==> config.mk <==
export PLATFORM = ihp-sg13g2
export DESIGN_NAME = pulse
export DESIGN_NICKNAME = d
export VERILOG_FILES = /design/src/rtl/pulse_pkg.sv /design/src/rtl/pulse_phase.sv /design/src/rtl/pulse.sv
export SDC_FILE = /design/constraint.sdc
export NUM_CORES = 1
export LEC_CHECK = 0
export ABC_AREA = 1
export BUFFER_PORTS_ARGS = -buffer_cell sg13g2_buf_2
export CORE_UTILIZATION = 31
export CTS_CLUSTER_SIZE = 4
export DETAILED_ROUTE_END_ITERATION = 10
export PLACE_DENSITY = 0.58
export SYNTH_ARGS = -nofsm -noshare
export SYNTH_HDL_FRONTEND = slang
export SYNTH_HIERARCHICAL = 1
export SYNTH_SLANG_ARGS = --single-unit
==> constraint.sdc <==
create_clock -name sysclk -period 4.3 [get_ports sysclk]
set_clock_uncertainty 0.15 [all_clocks]
set_input_delay 0.645 -clock sysclk [delete_from_list [all_inputs] [get_ports sysclk]]
set_output_delay 0.645 -clock sysclk [all_outputs]
set_load 0.05 [all_outputs]
==> src/rtl/pulse_pkg.sv <==
// Shared constants and state encoding for the six-axis step pulse generator.
// Latency: n/a (definitions only).
// Backpressure: n/a.
package pulse_pkg;

  localparam int N_MOTOR = 6;
  localparam int PERIOD  = 100;
  localparam int HIGH    = 50;

  typedef enum logic [1:0] {
    HOME,
    IDLE,
    MOVE
  } state_t;

endpackage

==> src/rtl/pulse_phase.sv <==
// Free-running step-period phase counter with synchronous clear.
// Latency: hi/tick are decoded directly from the registered phase.
// Backpressure: none; clear restarts the period at phase 0 on the next edge.
module pulse_phase #(
  parameter int PERIOD = pulse_pkg::PERIOD,
  parameter int HIGH   = pulse_pkg::HIGH
) (
  input  logic clk,
  input  logic rst,
  input  logic clr,
  output logic hi,
  output logic tick
);
  import pulse_pkg::*;

  localparam int PW = (PERIOD > 1) ? $clog2(PERIOD) : 1;

  logic [PW-1:0] phase;

  // Count 0..PERIOD-1 and wrap; clear forces the next period to start at 0.
  always_ff @(posedge clk) begin
    if (rst || clr) begin
      phase <= '0;
    end else if (phase == PW'(PERIOD - 1)) begin
      phase <= '0;
    end else begin
      phase <= phase + PW'(1);
    end
  end

  assign hi   = (phase < PW'(HIGH));
  assign tick = (phase == PW'(PERIOD - 1));

endmodule

==> src/rtl/pulse.sv <==
// Six-axis stepper pulse generator: homes every axis, then runs exact-count moves.
// Latency: all outputs registered; SS and first PU rise one cycle after the accepting input.
// Backpressure: commands are only sampled in IDLE; changes made while busy wait for IDLE.
module pulse #(
  parameter int N_MOTOR = pulse_pkg::N_MOTOR,
  parameter int CNT_W   = 10,
  parameter int PERIOD  = pulse_pkg::PERIOD,
  parameter int HIGH    = pulse_pkg::HIGH
) (
  input  logic               sysclk,
  input  logic               rst,
  input  logic [N_MOTOR-1:0] Motor,
  input  logic [CNT_W-1:0]   PulseNum,
  input  logic [N_MOTOR-1:0] Stop,
  output logic               Busy,
  output logic [N_MOTOR-1:0] initFlag,
  output logic               SS,
  output logic               DSS,
  output logic [N_MOTOR-1:0] PU,
  output logic [N_MOTOR-1:0] MF
);
  import pulse_pkg::*;

  localparam int KW = (N_MOTOR > 1) ? $clog2(N_MOTOR) : 1;

  state_t                     state;
  logic [KW-1:0]              k;
  logic [CNT_W-1:0]           steps;
  logic [N_MOTOR+CNT_W-1:0]   last_cmd;

  logic                       ph_hi;
  logic                       ph_tick;
  logic                       ph_clr;
  logic [N_MOTOR+CNT_W-1:0]   cmd;
  logic                       accept;
  logic                       stop_hit;
  logic                       move_done;
  logic [N_MOTOR-1:0]         home_axis;

  assign cmd       = {Motor, PulseNum};
  assign accept    = (state == IDLE) && (|Motor) && (|PulseNum) && (cmd != last_cmd);
  assign stop_hit  = (state == HOME) && Stop[k];
  assign move_done = (state == MOVE) && (steps == '0);
  assign home_axis = {{(N_MOTOR-1){1'b0}}, 1'b1} << k;

  // Phase restarts at 0 whenever a new axis or a new move is about to start,
  // so the first pulse is always a full-width high half.
  assign ph_clr = ((state == IDLE) && !accept) || stop_hit || move_done;

  pulse_phase #(
    .PERIOD (PERIOD),
    .HIGH   (HIGH)
  ) u_phase (
    .clk  (sysclk),
    .rst  (rst),
    .clr  (ph_clr),
    .hi   (ph_hi),
    .tick (ph_tick)
  );

  // Control FSM with registered outputs; MF doubles as the captured move mask.
  always_ff @(posedge sysclk) begin
    if (rst) begin
      state    <= HOME;
      k        <= '0;
      steps    <= '0;
      last_cmd <= '0;
      Busy     <= 1'b0;
      initFlag <= '0;
      SS       <= 1'b0;
      DSS      <= 1'b0;
      PU       <= '0;
      MF       <= '0;
    end else begin
      SS  <= 1'b0;
      DSS <= 1'b0;
      unique case (state)
        HOME: begin
          MF <= '0;
          if (Stop[k]) begin
            PU          <= '0;
            initFlag[k] <= 1'b1;
            if (k == KW'(N_MOTOR - 1)) begin
              k     <= '0;
              Busy  <= 1'b0;
              DSS   <= 1'b1;
              state <= IDLE;
            end else begin
              k    <= k + KW'(1);
              Busy <= 1'b1;
            end
          end else begin
            PU   <= ph_hi ? home_axis : '0;
            Busy <= 1'b1;
          end
        end
        IDLE: begin
          Busy <= 1'b0;
          PU   <= '0;
          if (accept) begin
            SS       <= 1'b1;
            Busy     <= 1'b1;
            MF       <= Motor;
            PU       <= Motor;
            steps    <= PulseNum;
            last_cmd <= cmd;
            state    <= MOVE;
          end
        end
        MOVE: begin
          if (steps == '0) begin
            // Final period's low half has just completed.
            Busy  <= 1'b0;
            DSS   <= 1'b1;
            PU    <= '0;
            state <= IDLE;
          end else begin
            PU <= ph_hi ? MF : '0;
            if (ph_tick) begin
              steps <= steps - CNT_W'(1);
            end
          end
        end
        default: begin
          state <= HOME;
        end
      endcase
    end
  end

endmodule

# --- After elaboration in Yosys (flattened, before gate mapping) ---
# Cells that the tools add are included.
classes:
  add_sub_neg: 3
  magnitude_cmp: 3
  eq_ne: 11
  shift: 1
  mux: 31
  n_bitwise: 2
  n_reduce_logical: 26
op_table:
  columns: ["op", "count"]
  rows:
  - ["2-to-1 mux 6 bit", 6]
  - ["2-to-1 mux 10 bit", 3]
  - ["case mux 10 bit (2 select lines)", 1]
  - ["case mux 6 bit (3 select lines)", 1]
  - ["!= test 16 bit", 1]
  - ["case mux 6 bit (2 select lines)", 1]
  - ["logical NOT 10 bit", 1]
  - ["OR reduction 10 bit", 1]
  - ["subtractor 10 x 1 -> 10 bit (second input constant)", 1]
  - ["2-to-1 mux 1 bit", 9]
  - ["2-to-1 mux 2 bit", 4]
  - ["AND reduction 2 bit", 4]
  - ["AND reduction 4 bit", 2]
  - ["adder 7 x 1 -> 7 bit (second input constant)", 1]
  - ["== test 7 bit (second input constant)", 1]
  - ["logical AND 1 bit", 7]
  - ["< comparator 7 x 6 -> 1 bit (second input constant)", 1]
  - ["!= test 2 x 1 -> 1 bit (second input constant)", 3]
  - ["!= test 2 bit (second input constant)", 3]
  - ["bitwise OR 6 bit", 1]
  - ["case mux 2 bit (3 select lines)", 1]
  - ["OR reduction 6 bit", 1]
  - ["left shift 1 x 3 -> 6 bit (first input constant)", 1]
  - ["< comparator 3 x 4 -> 1 bit (second input constant)", 1]
  - ["17 further kinds", 21]
word_totals:
  ff_bits: 59
  inputBits: 24
  output_inout_bits: 21
  elab_cells: 88

# --- Logic depth before layout (Yosys ltp) ---
# Gate-level depths: netlist of the first run.
depth:
  ltp_word: 10
  ltp_mapped: 16
  depth_no_buf: 15

# --- Modules after synthesis ---
# Netlist of the first run, hierarchy kept.
by_module_without_submodules:
  columns: ["mod", "instances", "cells_each", "area_each_um2", "seq_area_each_um2"]
  rows:
  - ["pulse", 1, 353, 5140.2, 2547.4]
  - ["pulse_phase", 1, 42, 658.6, 342.9]

# --- Worst setup path after synthesis of the first run ---
# OpenSTA, ideal clock, no wires.
synth_timing:
  path_type: "input-to-reg"
  startpoint: "in PulseNum[6]"
  endpoint: "reg u_phase.phase[6]"
  setup_ps: 119
  t_arrival_ps: 1624
  required_ps: 4031
  slack_ps: 2407
  path_stages: 16
  n_path_buf: 1
  path_cell_list: "inv_1 -> nor2_1 -> a21oi_1 -> nand2_1 -> nor2_1 -> nand2_1 -> nor2_1 -> nor2b_1 -> buf_4 -> inv_1 -> nand2_1 -> nand3_1 -> nor2_1 -> nor2b_1 -> nand2_1 -> nor2b_2"
synth_via:
  elab_chain_len: 9
  elab_cells_between_ends: 10
  classes_between: "eq/ne (1); reduce/logical (9)"
synth_rtl:
  columns: ["item", "line", "source"]
  rows:
  - ["start: declaration", "pulse.sv:13", "input logic [CNT_W-1:0] PulseNum,"]
  - ["OR reduction 10 bit", "pulse.sv:41", "assign accept = (state == IDLE) && (|Motor) && (|PulseNum) && (cmd != last_cmd);"]
  - ["logical AND 1 bit", "pulse.sv:41", null]
  - ["logical AND 1 bit *", "pulse.sv:41", null]
  - ["logical NOT 1 bit *", "pulse.sv:48", "assign ph_clr = ((state == IDLE) && !accept) || stop_hit || move_done;"]
  - ["logical AND 1 bit *", "pulse.sv:48", null]
  - ["logical OR 1 bit * (2 in series)", "pulse.sv:48", null]
  - ["net ph_clr", "pulse.sv:33", "logic ph_clr;"]
  - ["logical OR 1 bit *", "pulse_phase.sv:22", "if (rst || clr) begin"]
  - ["OR reduction 2 bit (no line) *", null, null]
  - ["end signal: assignment", "pulse_phase.sv:27", "phase <= phase + PW'(1);"]
  - ["end: declaration", "pulse_phase.sv:18", "logic [PW-1:0] phase;"]
# The timed path passes the listed nets; every way through them passes the cells marked *.
# A chain may end at the register's enable or synchronous reset.

# --- Worst setup path in the final report of the first run ---
layout_timing:
  startpoint: "reg steps[0]"
  endpoint: "reg steps[3]"
layout_via:
  elab_chain_len: 4
  elab_cells_between_ends: 7
  classes_between: "add/sub (1); eq/ne (1); mux (3); reduce/logical (2)"
layout_rtl:
  columns: ["item", "line", "source"]
  rows:
  - ["start: declaration", "pulse.sv:28", "logic [CNT_W-1:0] steps;"]
  - ["start signal: assignment", "pulse.sv:105", "steps <= PulseNum;"]
  - ["start signal: assignment", "pulse.sv:120", "steps <= steps - CNT_W'(1);"]
  - ["subtractor 10 x 1 -> 10 bit", "pulse.sv:120", null]
  - ["2-to-1 mux 10 bit", "pulse.sv:119", "if (ph_tick) begin"]
  - ["2-to-1 mux 10 bit", "pulse.sv:111", "if (steps == '0) begin"]
  - ["case mux 10 bit (2 select lines)", "pulse.sv:77", "unique case (state)"]
# Several ways; a longest one is shown, not always the timed one. The select of a mux whose other input is x is not followed.

==> summary.txt, run 1 <==
Global route
  – GRT Max-Usage Layer: Metal2
  – Metal4 Track Usage GR: 0%
  – Total track usage: 5.51%
  – Vias in the first global route: 2960
  – Metal3 layer usage reported by global route: 8.61%
  – Metal2 capacity usage during global routing: 14.0%
  – Overall overflow remaining after global route: 0
  – Maximum number of pins on one net before global-route repair: 17
  – First-pass GRT wire length: 18.2 mm
  – Number of antenna violations at the first check in global routing: 0

Floorplanning
  – Placeable core area: 18000 um2
  – Boundary pin count: 45
  – Number of tap cells inserted: 0
  – Initial core utilization: 32.2%
  – Full die area: 29500 um2
  – Horizontal extent of the die: 172 um
  – Floorplan die height: 172 um
  – Floorplan row count: 35

STA
  – Worst path setup slack after routing: 2.36 ns
  – Final period util: 45.1%
  – Final number of setup-violating endpoints: 0
  – Relative slew margins: 86.2%
  – RSZ-0062 raised after global routing: false
  – Max Fclk: 516 MHz
  – Pins over their fanout limit: 1
  – Worst-margin pin slew: 0.346 ns
  – Final-report max-slew violation count: 0
  – Aggregate negative setup slack: 0 ns
  – Hold Fails Final Rpt: 0
  – Min cycle time layout: 1.94 ns

Worst setup path
  – CP startpoint kind: register
  – Kind of critical path: register to register
  – Worst path top cell family by delay: simple AND/OR/NAND/NOR gates
  – CP Data Arrival Time: 1.98 ns
  – Data required, critical path: 4.34 ns
  – Worst setup EP type: register
  – Cell repeated most along the worst path: sg13g2_nor2_2
  – Sequence of cells on the critical path: nor2_2 > nand4_1 > nor3_2 > nand4_1 > nor2_2 > nor2_2 > buf_1 > inv_2 > nor2b_1 > nor3_1
  – Crit path buffers/inverters: 2
  – Slowest-stage cell, CP: sg13g2_nand4_1
  – Stage delay of the slowest cell on the critical path: 0.31 ns
  – Highest fanout seen on the critical path: 8

Power
  – Tot Pwr: 1.44 mW
  – Power density over the cells: 205 nW/um2
  – Peak supply drop: 1970 uV
  – Total leakage power: 711 nW

Synthesis
  – Count of synthesis-stage warnings from yosys: 4
  – Gate count after technology mapping: 395
  – Mean instance size in the synthesized netlist: 14.7 um2
  – Sequential cell area fraction in the yosys report: 49.8%
  – Post-synthesis instance area: 5800 um2
  – Number of library cell types mapped by synthesis: 26
  – Yosys reg bits: 59
  – Post-synth top flop: sg13g2_dfrbpq_1

Min path
  – Worst min-delay path class: register to register

Finish
  – Net count of the finished layout: 544
  – Final Instance Area: 7030 um2
  – Fraction of layout cells with a size suffix above 1: 14.5%
  – Post-Layout Cell Count: 523
  – Ant. Diodes: 0
  – Number of filler instances in the final layout: 1172
  – Area delta synth->final: 21.2%

Placed design
  – Routability-driven placement congestion ratio: 0.498
  – Number of buffer cells added on primary ports: 44
  – Post-DP Area: 6610 um2
  – Post-Place Setup Slack: 2.13 ns
  – Inst Count DP: 501
  – Detailed Place HPWL: 8.92 mm

Clocking
  – Sink Count: 59
  – Cts-stage hold buffer count: 0
  – CTS clock-pin slew for the worst setup and hold paths: 0.03 ns
  – Maximum root-to-sink buffer count: 2
  – Total clock buffers created by CTS: 17
  – Buffers inserted during post-CTS setup optimization: 0
  – Total number of H-tree levels: 4
  – Post_cts resized: 0
  – Clock tree from TritonCTS: built
  – Clock latency reported for the late side of the worst-skew pair: 0.33 ns
  – Clk Tree Root Cell: sg13g2_buf_4

Drt
  – Detailed-router iteration count before antenna repair: 4
  – Antenna-violating nets left: 0
  – Vias: 2875
  – Via/cell ratio: 5.50
  – Total wire length after detailed routing: 11.2 mm
  – Detail-routed net length per standard cell: 21.4 um
  – Violation count after the first detailed-route iteration: 144
  – DRC viols: 0

Job
  – Max-cap viol count: 0

Outcome
  – Failing checks: fanout limit
  – Status: finished, violations left
## stage by stage
stage / util (%) / hold slack (ns)
after global routing: 39.0 / 0.150
after floorplan: - / 0.108
after global placement: 36.6 / 0.123
after detailed placement: 36.6 / 0.127
after CTS: 39.0 / 0.137
final: 39.0 / 0.134
## final timing paths
path	start	to	slack, ns	cells past startpoint
max	steps[0]	steps[3]	2.36	10
min reg2reg	initFlag[2]	initFlag[2]	0.13	2
max reg2reg	steps[0]	steps[3]	2.36	10
min	initFlag[2]	initFlag[2]	0.13	2
## power breakdown
group | switching, mW | internal [mW]
clock | 0.164 | 0.283
sequential | 0.0185 | 0.792
combinational | 0.124 | 0.0606
## flip-flops by register name, summed over array words and instances, names as in the netlist
register	cells
Busy	1
DSS	1
MF	6
PU	6
SS	1
initFlag	6
k	3
last_cmd	16
state	2
steps	10
u_phase/phase	7
## per-layer routing
metal / part of all wire, % / wire length (um)
Metal2: 53 / 5990
Metal4: 3.0 / 340
Metal5: 0 / 0
Metal3: 44 / 4890
## worst min-delay path: stages, from the launching register on
cell,delay (ns)
sg13g2_dfrbpq_1,0.18
sg13g2_a21oi_1,0.04
sg13g2_nor2_1,0.03
## kinds of logic after synthesis
kind of cell	after synthesis	synth area share [%]
simple gates	183	26.6
other cells	2	0.250
xor+xnor	18	4.51
buf+inv	52	6.01
compound gates	81	12.8
flops	59	49.8
## cell usage in the layout (no fill, tap or decap), drive strengths merged
cell | netlist | layout
a21o | 1 | 1
a21oi | 53 | 53
nand2 | 66 | 66
nand3 | 27 | 27
nand2b | 4 | 4
tiehi | 2 | 59
dfrbpq | 59 | 59
xnor2 | 18 | 18
nor4 | 1 | 1
inv | 41 | 46
nand4 | 3 | 3
buf | 11 | 77
nor2b | 12 | 12
nor3 | 19 | 19
and3 | 6 | 6
o21ai | 26 | 26
a221oi | 1 | 1
nor2 | 45 | 45
## cells in the mapped netlist (2+ instances only)
cell type / number / area (um2)
sg13g2_nor2_2: 5 / 54.4
sg13g2_nor3_2: 2 / 32.7
sg13g2_inv_2: 3 / 21.8
sg13g2_tiehi: 2 / 14.5
sg13g2_dfrbpq_1: 59 / 2890
sg13g2_nor2_1: 40 / 290
sg13g2_nand4_1: 3 / 32.7
sg13g2_buf_8: 2 / 47.2
sg13g2_xnor2_1: 18 / 261
sg13g2_a21oi_1: 53 / 481
sg13g2_nor3_1: 17 / 154
sg13g2_o21ai_1: 26 / 236
sg13g2_and3_1: 6 / 76.2
sg13g2_inv_1: 38 / 207
sg13g2_buf_1: 8 / 58.1
sg13g2_nand3_1: 27 / 245
sg13g2_nand2b_1: 3 / 27.2
sg13g2_nand2_2: 3 / 32.7
sg13g2_nor2b_1: 11 / 99.8
sg13g2_nand2_1: 63 / 457
## cell type report
class                           instances  area, um2  share of cell area [%]
Clock buffer                           17        392                    5.58
Clock inverter                          5       27.2                   0.387
Inverter                               41        229                    3.25
Multi-Input combinational cell        282       2550                    36.2
Sequential cell                        59       2890                    41.1
Tie cell                               59        428                    6.09
Timing Repair Buffer                   60        515                    7.33
No activity file was read; power rests on OpenSTA's default activity.
==> run 2: changes to the inputs <==
Clock period 4.3 ns to 1.8 ns, I/O delays scaled along.
==> run 2 against run 1 <==
Compared with the run above:
- the flow still finishes with violations (fanout limit)
- critical path depth grew 3
- setup slack lost 2.2 ns
- global-route usage is essentially flat
- cell area grew 2.2%
- cell count grew 2.5%
- worst hold slack lost 0.12 ns
- flip-flop and latch count is the same
- sequential share of layout area shrank 0.90 points
- clock power grew 140%
- core utilization grew 0.88 points
- die area is the same
- first-iteration DRC count grew 12%
==> summary.txt, run 2 (same netlist as run 1, synthesis figures left out) <==
Outcome
  – Status: finished, violations left (unchanged)
  – Failing checks: fanout limit (unchanged)

STA
  – RSZ-0062 raised after global routing: false (unchanged)
  – Aggregate negative setup slack: 0 ns (unchanged)
  – Max Fclk: 607 MHz
  – Relative slew margins: 89.1% (was 86.2%)
  – Worst hold slack after final layout: 0.00878 ns (was 0.134 ns)
  – Worst-margin pin slew: 0.272 ns (was 0.346 ns)
  – Hold Fails Final Rpt: 0 (unchanged)
  – Final number of setup-violating endpoints: 0 (unchanged)
  – Min cycle time layout: 1.65 ns
  – Final-report max-slew violation count: 0 (unchanged)
  – Final period util: 91.6%
  – Pins over their fanout limit: 1 (unchanged)

Worst setup path
  – Worst setup EP type: register (unchanged)
  – Launch point of the worst path: PulseNum[8] (was steps[0])
  – Slowest-stage cell, CP: sg13g2_dlygate4sd3_1 (was sg13g2_nand4_1)
  – Slack of the worst reg-to-reg path: 0.26 ns (was 2.36 ns)
  – Crit path buffers/inverters: 5 (was 2)
  – Critical register-to-register path endpoint: last_cmd[1] (was steps[3])
  – Data required, critical path: 1.86 ns (was 4.34 ns)
  – CP startpoint kind: input port (was register)
  – Highest fanout seen on the critical path: 8 (unchanged)
  – Sequence of cells on the critical path: dlygate4sd3_1 > buf_2 > xnor2_1 > nand2_1 > nor2_1 > nand2_1 > nor2_1 > nor2b_1 > buf_2 > buf_1 > buf_1 > o21ai_1 > a21oi_1 (was nor2_2 > nand4_1 > nor3_2 > nand4_1 > nor2_2 > nor2_2 > buf_1 > inv_2 > nor2b_1 > nor3_1)
  – CP Data Arrival Time: 1.70 ns (was 1.98 ns)
  – Stage delay of the slowest cell on the critical path: 0.37 ns (was 0.31 ns)
  – R2R cell count: 11 (was 10)
  – Start of the worst register-to-register path: state[1] (was steps[0])
  – Worst Setup EP: last_cmd[1] (was steps[3])
  – Total stage count of the critical path: 13 (was 10)
  – Worst path top cell family by delay: buffers and inverters (was simple AND/OR/NAND/NOR gates)
  – Kind of critical path: input port to register (was register to register)

Power
  – Power density over the cells: 484 nW/um2 (was 205 nW/um2)
  – Tot Pwr: 3.47 mW (was 1.44 mW)
  – Peak supply drop: 12400 uV (was 1970 uV)
  – Total leakage power: 699 nW (was 711 nW)

Min path
  – Start point of the worst min-delay path: Stop[5] (was initFlag[2])
  – Worst min-delay path class: input port to register (was register to register)

Global route
  – Overall overflow remaining after global route: 0 (unchanged)
  – Number of antenna violations at the first check in global routing: 0 (unchanged)
  – Vias in the first global route: 2991 (was 2960)
  – Maximum number of pins on one net before global-route repair: 17 (unchanged)
  – First-pass GRT wire length: 18.3 mm (was 18.2 mm)
  – Total track usage: 5.55% (was 5.51%)

Finish
  – Ant. Diodes: 0 (unchanged)
  – Number of filler instances in the final layout: 1187 (was 1172)
  – Footprint of the flip-flops and latches: 2890 um2 (unchanged)
  – Post-Layout Cell Count: 536 (was 523)
  – Area delta synth->final: 23.9% (was 21.2%)
  – Net count of the finished layout: 557 (was 544)
  – Top library cells by usage in the layout, fill and taps aside: sg13g2_nand2_1 (63), sg13g2_dfrbpq_1 (59), sg13g2_tiehi (59) (unchanged)
  – Register bank with the most flops: last_cmd (unchanged)
  – Most common library cell in the layout ignoring fill and taps: sg13g2_nand2_1 (unchanged)
  – Fraction of layout cells with a size suffix above 1: 14.6% (was 14.5%)
  – Final Instance Area: 7190 um2 (was 7030 um2)
  – Largest registers: last_cmd: 16 flops, steps: 10 flops, u_phase/phase: 7 flops (unchanged)
  – Footprint of the multi-input gates: 2550 um2 (about the same)
  – Max FFs per register: 16 (unchanged)

Job
  – Max-cap viol count: 0 (unchanged)

Drt
  – Antenna-violating nets left: 0 (unchanged)
  – DRC viols: 0 (unchanged)
  – Total wire length after detailed routing: 11.4 mm (was 11.2 mm)
  – Detail-routed net length per standard cell: 21.4 um (about the same)
  – Via/cell ratio: 5.36 (was 5.50)
  – Detailed-router iteration count before antenna repair: 5 (was 4)
  – Violation count after the first detailed-route iteration: 161 (was 144)
  – Vias: 2871 (was 2875)

Placed design
  – Post-DP Area: 6660 um2 (was 6610 um2)
  – Inst Count DP: 508 (was 501)
  – Detailed Place HPWL: 9.03 mm (was 8.92 mm)
  – Number of buffer cells added on primary ports: 44 (unchanged)
  – Routability-driven placement congestion ratio: 0.493 (was 0.498)

Clocking
  – Buffers inserted during post-CTS setup optimization: 0 (unchanged)
  – Clock tree from TritonCTS: built (unchanged)
  – CTS clock-pin slew for the worst setup and hold paths: 0.03 ns (about the same)
  – Clk Tree Root Cell: sg13g2_buf_4 (unchanged)
  – Total number of H-tree levels: 4 (unchanged)
  – Clock latency reported for the late side of the worst-skew pair: 0.33 ns (about the same)
  – Sink Count: 59 (unchanged)
  – Maximum root-to-sink buffer count: 2 (unchanged)
  – Total clock buffers created by CTS: 17 (unchanged)

Floorplanning
  – Number of tap cells inserted: 0 (unchanged)
  – Initial core utilization: 32.2% (unchanged)
  – Placeable core area: 18000 um2 (unchanged)
  – Floorplan row count: 35 (unchanged)
  – Full die area: 29500 um2 (unchanged)
  – Horizontal extent of the die: 172 um (unchanged)
  – Boundary pin count: 45 (unchanged)
  – Floorplan die height: 172 um (unchanged)
## run 2: metrics by stage
stage               util (%)  worst slack [ns]
floorplan                  -             0.282
global placement        36.9             0.193
detailed placement      36.9             0.139
CTS                     39.8             0.129
global route            39.8            0.0146
finish                  39.8             0.152
## run 2: how the worst min path moves through the flow
stage,end,cells past startpoint
2_1_floorplan,u_phase/phase[0],1
3_3_place_gp,u_phase/phase[0],1
3_5_place_dp,initFlag[0],2
4_1_cts,last_cmd[6],3
5_1_grt,DSS,3
6_report,DSS,3
## run 2: what timing repair did
action,in CTS,in global routing
hold endpoints to repair,6,0
hold buffers,6,0
gates resized for setup,0,2
endpoints found under the setup margin,0,3
## run 2: power breakdown
part | switching (mW) | internal [mW]
clock | 0.404 | 0.677
combinational | 0.301 | 0.156
sequential | 0.0441 | 1.89
## run 2: per-layer routing
layer | wire length, um | GRT usage (%)
Metal2 | 6320 | 14.1
Metal3 | 4890 | 8.61
Metal4 | 214 | 0.123
Metal5 | 19 | 0
## run 2: worst min-delay path: stages
cell,delay (ns)
sg13g2_buf_2,0.07
sg13g2_nand3_1,0.04
sg13g2_a21oi_1,0.07
## run 2: area by class of cell
| class | instances | area share, % |
|---|---|---|
| Timing Repair Buffer | 73 | 9.27 |
| Multi-Input combinational cell | 282 | 35.5 |
| Tie cell | 59 | 5.96 |
| Sequential cell | 59 | 40.2 |
| Inverter | 41 | 3.18 |
| Clock inverter | 5 | 0.379 |
| Clock buffer | 17 | 5.45 |
==> run 3: changes to the inputs <==
Settings changed: CORE_UTILIZATION 31 to 55, PLACE_DENSITY 0.58 to 0.88.
==> run 3 against run 2 <==
Compared with the run above:
- largest cell class unchanged
- cell area grew 0.10%
- the run still ends with fanout limit unresolved
- critical path depth did not move
- routed wire length decreased by 0.96%
==> summary.txt, run 3 (same netlist as run 1, synthesis figures left out) <==
Placed design
  – Routability-driven placement congestion ratio: 0.472 (was 0.493)
  – Number of buffer cells added on primary ports: 44 (unchanged)
  – Post-DP Area: 6650 um2 (was 6660 um2)
  – Inst Count DP: 507 (was 508)
  – Detailed Place HPWL: 8.80 mm (was 9.03 mm)

Worst setup path
  – CP startpoint kind: input port (unchanged)
  – Data required, critical path: 1.86 ns (about the same)
  – CP Data Arrival Time: 1.76 ns (was 1.70 ns)
  – Kind of critical path: input port to register (unchanged)
  – Worst setup EP type: register (unchanged)
  – Highest fanout seen on the critical path: 7 (was 8)

Drt
  – DRC viols: 0 (unchanged)
  – Antenna-violating nets left: 0 (unchanged)
  – Total wire length after detailed routing: 11.3 mm (was 11.4 mm)
  – Detailed-router iteration count before antenna repair: 4 (was 5)
  – Vias: 3051 (was 2871)
  – Detail-routed net length per standard cell: 21.1 um (was 21.4 um)
  – Violation count after the first detailed-route iteration: 227 (was 161)
  – Via/cell ratio: 5.69 (was 5.36)

Global route
  – Overall overflow remaining after global route: 0 (unchanged)
  – Metal2 capacity usage during global routing: 22.4% (was 14.1%)
  – First-pass GRT wire length: 18.3 mm (about the same)
  – Total track usage: 8.45% (was 5.55%)
  – Metal4 Track Usage GR: 0.244% (was 0.123%)
  – GRT Max-Usage Layer: Metal2 (unchanged)
  – Number of antenna violations at the first check in global routing: 0 (unchanged)
  – Vias in the first global route: 2993 (was 2991)
  – Metal3 layer usage reported by global route: 12.4% (was 8.61%)
  – Maximum number of pins on one net before global-route repair: 17 (unchanged)

Clocking
  – CTS clock-pin slew for the worst setup and hold paths: 0.03 ns (about the same)
  – Total number of H-tree levels: 4 (unchanged)
  – Maximum root-to-sink buffer count: 2 (unchanged)
  – Clock tree from TritonCTS: built (unchanged)
  – Sink Count: 59 (unchanged)
  – Total clock buffers created by CTS: 17 (unchanged)
  – Clock latency reported for the late side of the worst-skew pair: 0.33 ns (about the same)
  – Clk Tree Root Cell: sg13g2_buf_4 (unchanged)

STA
  – Min cycle time layout: 1.71 ns (was 1.65 ns)
  – Hold Fails Final Rpt: 0 (unchanged)
  – Max Fclk: 586 MHz (was 607 MHz)
  – Final number of setup-violating endpoints: 0 (unchanged)
  – Final period util: 94.7% (was 91.6%)
  – Aggregate negative setup slack: 0 ns (unchanged)
  – Worst-margin pin slew: 0.260 ns (was 0.272 ns)
  – Pins over their fanout limit: 1 (unchanged)
  – Relative slew margins: 89.6% (was 89.1%)
  – Final-report max-slew violation count: 0 (unchanged)

Finish
  – Most common library cell in the layout ignoring fill and taps: sg13g2_nand2_1 (unchanged)
  – Number of filler instances in the final layout: 461 (was 1187)
  – Top library cells by usage in the layout, fill and taps aside: sg13g2_nand2_1 (63), sg13g2_dfrbpq_1 (59), sg13g2_tiehi (59) (unchanged)
  – Net count of the finished layout: 557 (unchanged)
  – Final Instance Area: 7190 um2 (about the same)
  – Post-Layout Cell Count: 536 (unchanged)
  – Largest registers: last_cmd: 16 flops, steps: 10 flops, u_phase/phase: 7 flops (unchanged)
  – Fraction of layout cells with a size suffix above 1: 15.1% (was 14.6%)
  – Area delta synth->final: 24.0% (was 23.9%)
  – Register bank with the most flops: last_cmd (unchanged)
  – Ant. Diodes: 0 (unchanged)
  – Max FFs per register: 16 (unchanged)

Outcome
  – Status: finished, violations left (unchanged)
  – Failing checks: fanout limit (unchanged)

Power
  – Tot Pwr: 3.46 mW (was 3.47 mW)
  – Peak supply drop: 6010 uV (was 12400 uV)
  – Switch Pwr: 0.732 mW (was 0.749 mW)
  – Part of the power in the clock network: 30.4% (was 31.1%)
  – Cell-internal power: 2.73 mW (about the same)
  – Total leakage power: 220 nW (was 699 nW)
  – Share of power burned in registers: 56.0% (was 55.7%)
  – Switching power as a share of total power: 21.2% (was 21.6%)
  – Power density over the cells: 481 nW/um2 (was 484 nW/um2)
  – Combinational Power Share: 13.6% (was 13.1%)

Floorplanning
  – Floorplan row count: 26 (was 35)
  – Horizontal extent of the die: 138 um (was 172 um)
  – Placeable core area: 10000 um2 (was 18000 um2)
  – Initial core utilization: 57.7% (was 32.2%)
  – Floorplan die height: 138 um (was 172 um)
  – Boundary pin count: 45 (unchanged)
  – Number of tap cells inserted: 0 (unchanged)
  – Full die area: 19000 um2 (was 29500 um2)

Min path
  – Worst min-delay path class: input port to register (unchanged)

Job
  – Max-cap viol count: 0 (unchanged)
run 3: layer usage:
metal   wire, um  up-vias
Metal2      6220     1375
Metal4       492        8
Metal1         -     1567
Metal3      4570      101
Metal5        49        -
run 3: power groups by stage:
stage | Clock [mW] | Combinational, mW | Sequential (mW)
2_1_floorplan | 0 | 0.250 | 2.01
3_3_place_gp | 0 | 0.433 | 1.95
3_5_place_dp | 0 | 0.442 | 1.95
4_1_cts | 1.07 | 0.457 | 1.94
5_1_grt | 1.13 | 0.519 | 1.94
6_report | 1.05 | 0.470 | 1.94
run 3: what timing repair did:
action                                 in CTS  in global routing
gates resized for setup                     0                  4
setup buffers                               0                  1
setup endpoints to repair                   0                 14
hold buffers                                6                  0
endpoints found under the hold margin       6                  0
run 3: worst paths after layout:
path	end	slack [ns]	from	cells after the start
setup / recovery	last_cmd[6]	0.09	PulseNum[7]	13
setup reg to reg	steps[1]	0.21	steps[0]	9
hold reg to reg	initFlag[0]	0.14	initFlag[0]	2
hold / removal	last_cmd[4]	0.01	PulseNum[4]	3
run 3: critical path, cell delays in order:
cell and delay [ns]:
sg13g2_dlygate4sd3_1 0.36, sg13g2_buf_2 0.09, sg13g2_xnor2_1 0.10, sg13g2_nand2_1 0.08
sg13g2_nor2_1 0.08, sg13g2_nand2_1 0.06, sg13g2_nor2_1 0.08, sg13g2_nor2b_2 0.06
sg13g2_buf_1 0.12, sg13g2_buf_1 0.15, sg13g2_buf_2 0.14, sg13g2_o21ai_1 0.12
sg13g2_a21oi_1 0.05
run 3: stage by stage:
step	util [%]	hold slack (ns)	setup WS, ns
detailed placement	66.2	0.126	0.112
CTS	71.3	0.000755	0.0775
global placement	66.2	0.123	0.206
floorplan	-	0.108	0.282
finish	71.6	0.0114	0.0948
global route	71.6	0.00830	-0.00703
run 3: final cells by class:
cell class | count | area (um2) | area share (%)
clock inverters | 5 | 27.2 | 0.378
clock buffers | 17 | 392 | 5.45
flip-flops and latches | 59 | 2890 | 40.2
tie cells | 59 | 428 | 5.95
inverters | 41 | 230 | 3.20
multi-input cells | 282 | 2550 | 35.4
repair buffers | 73 | 675 | 9.38
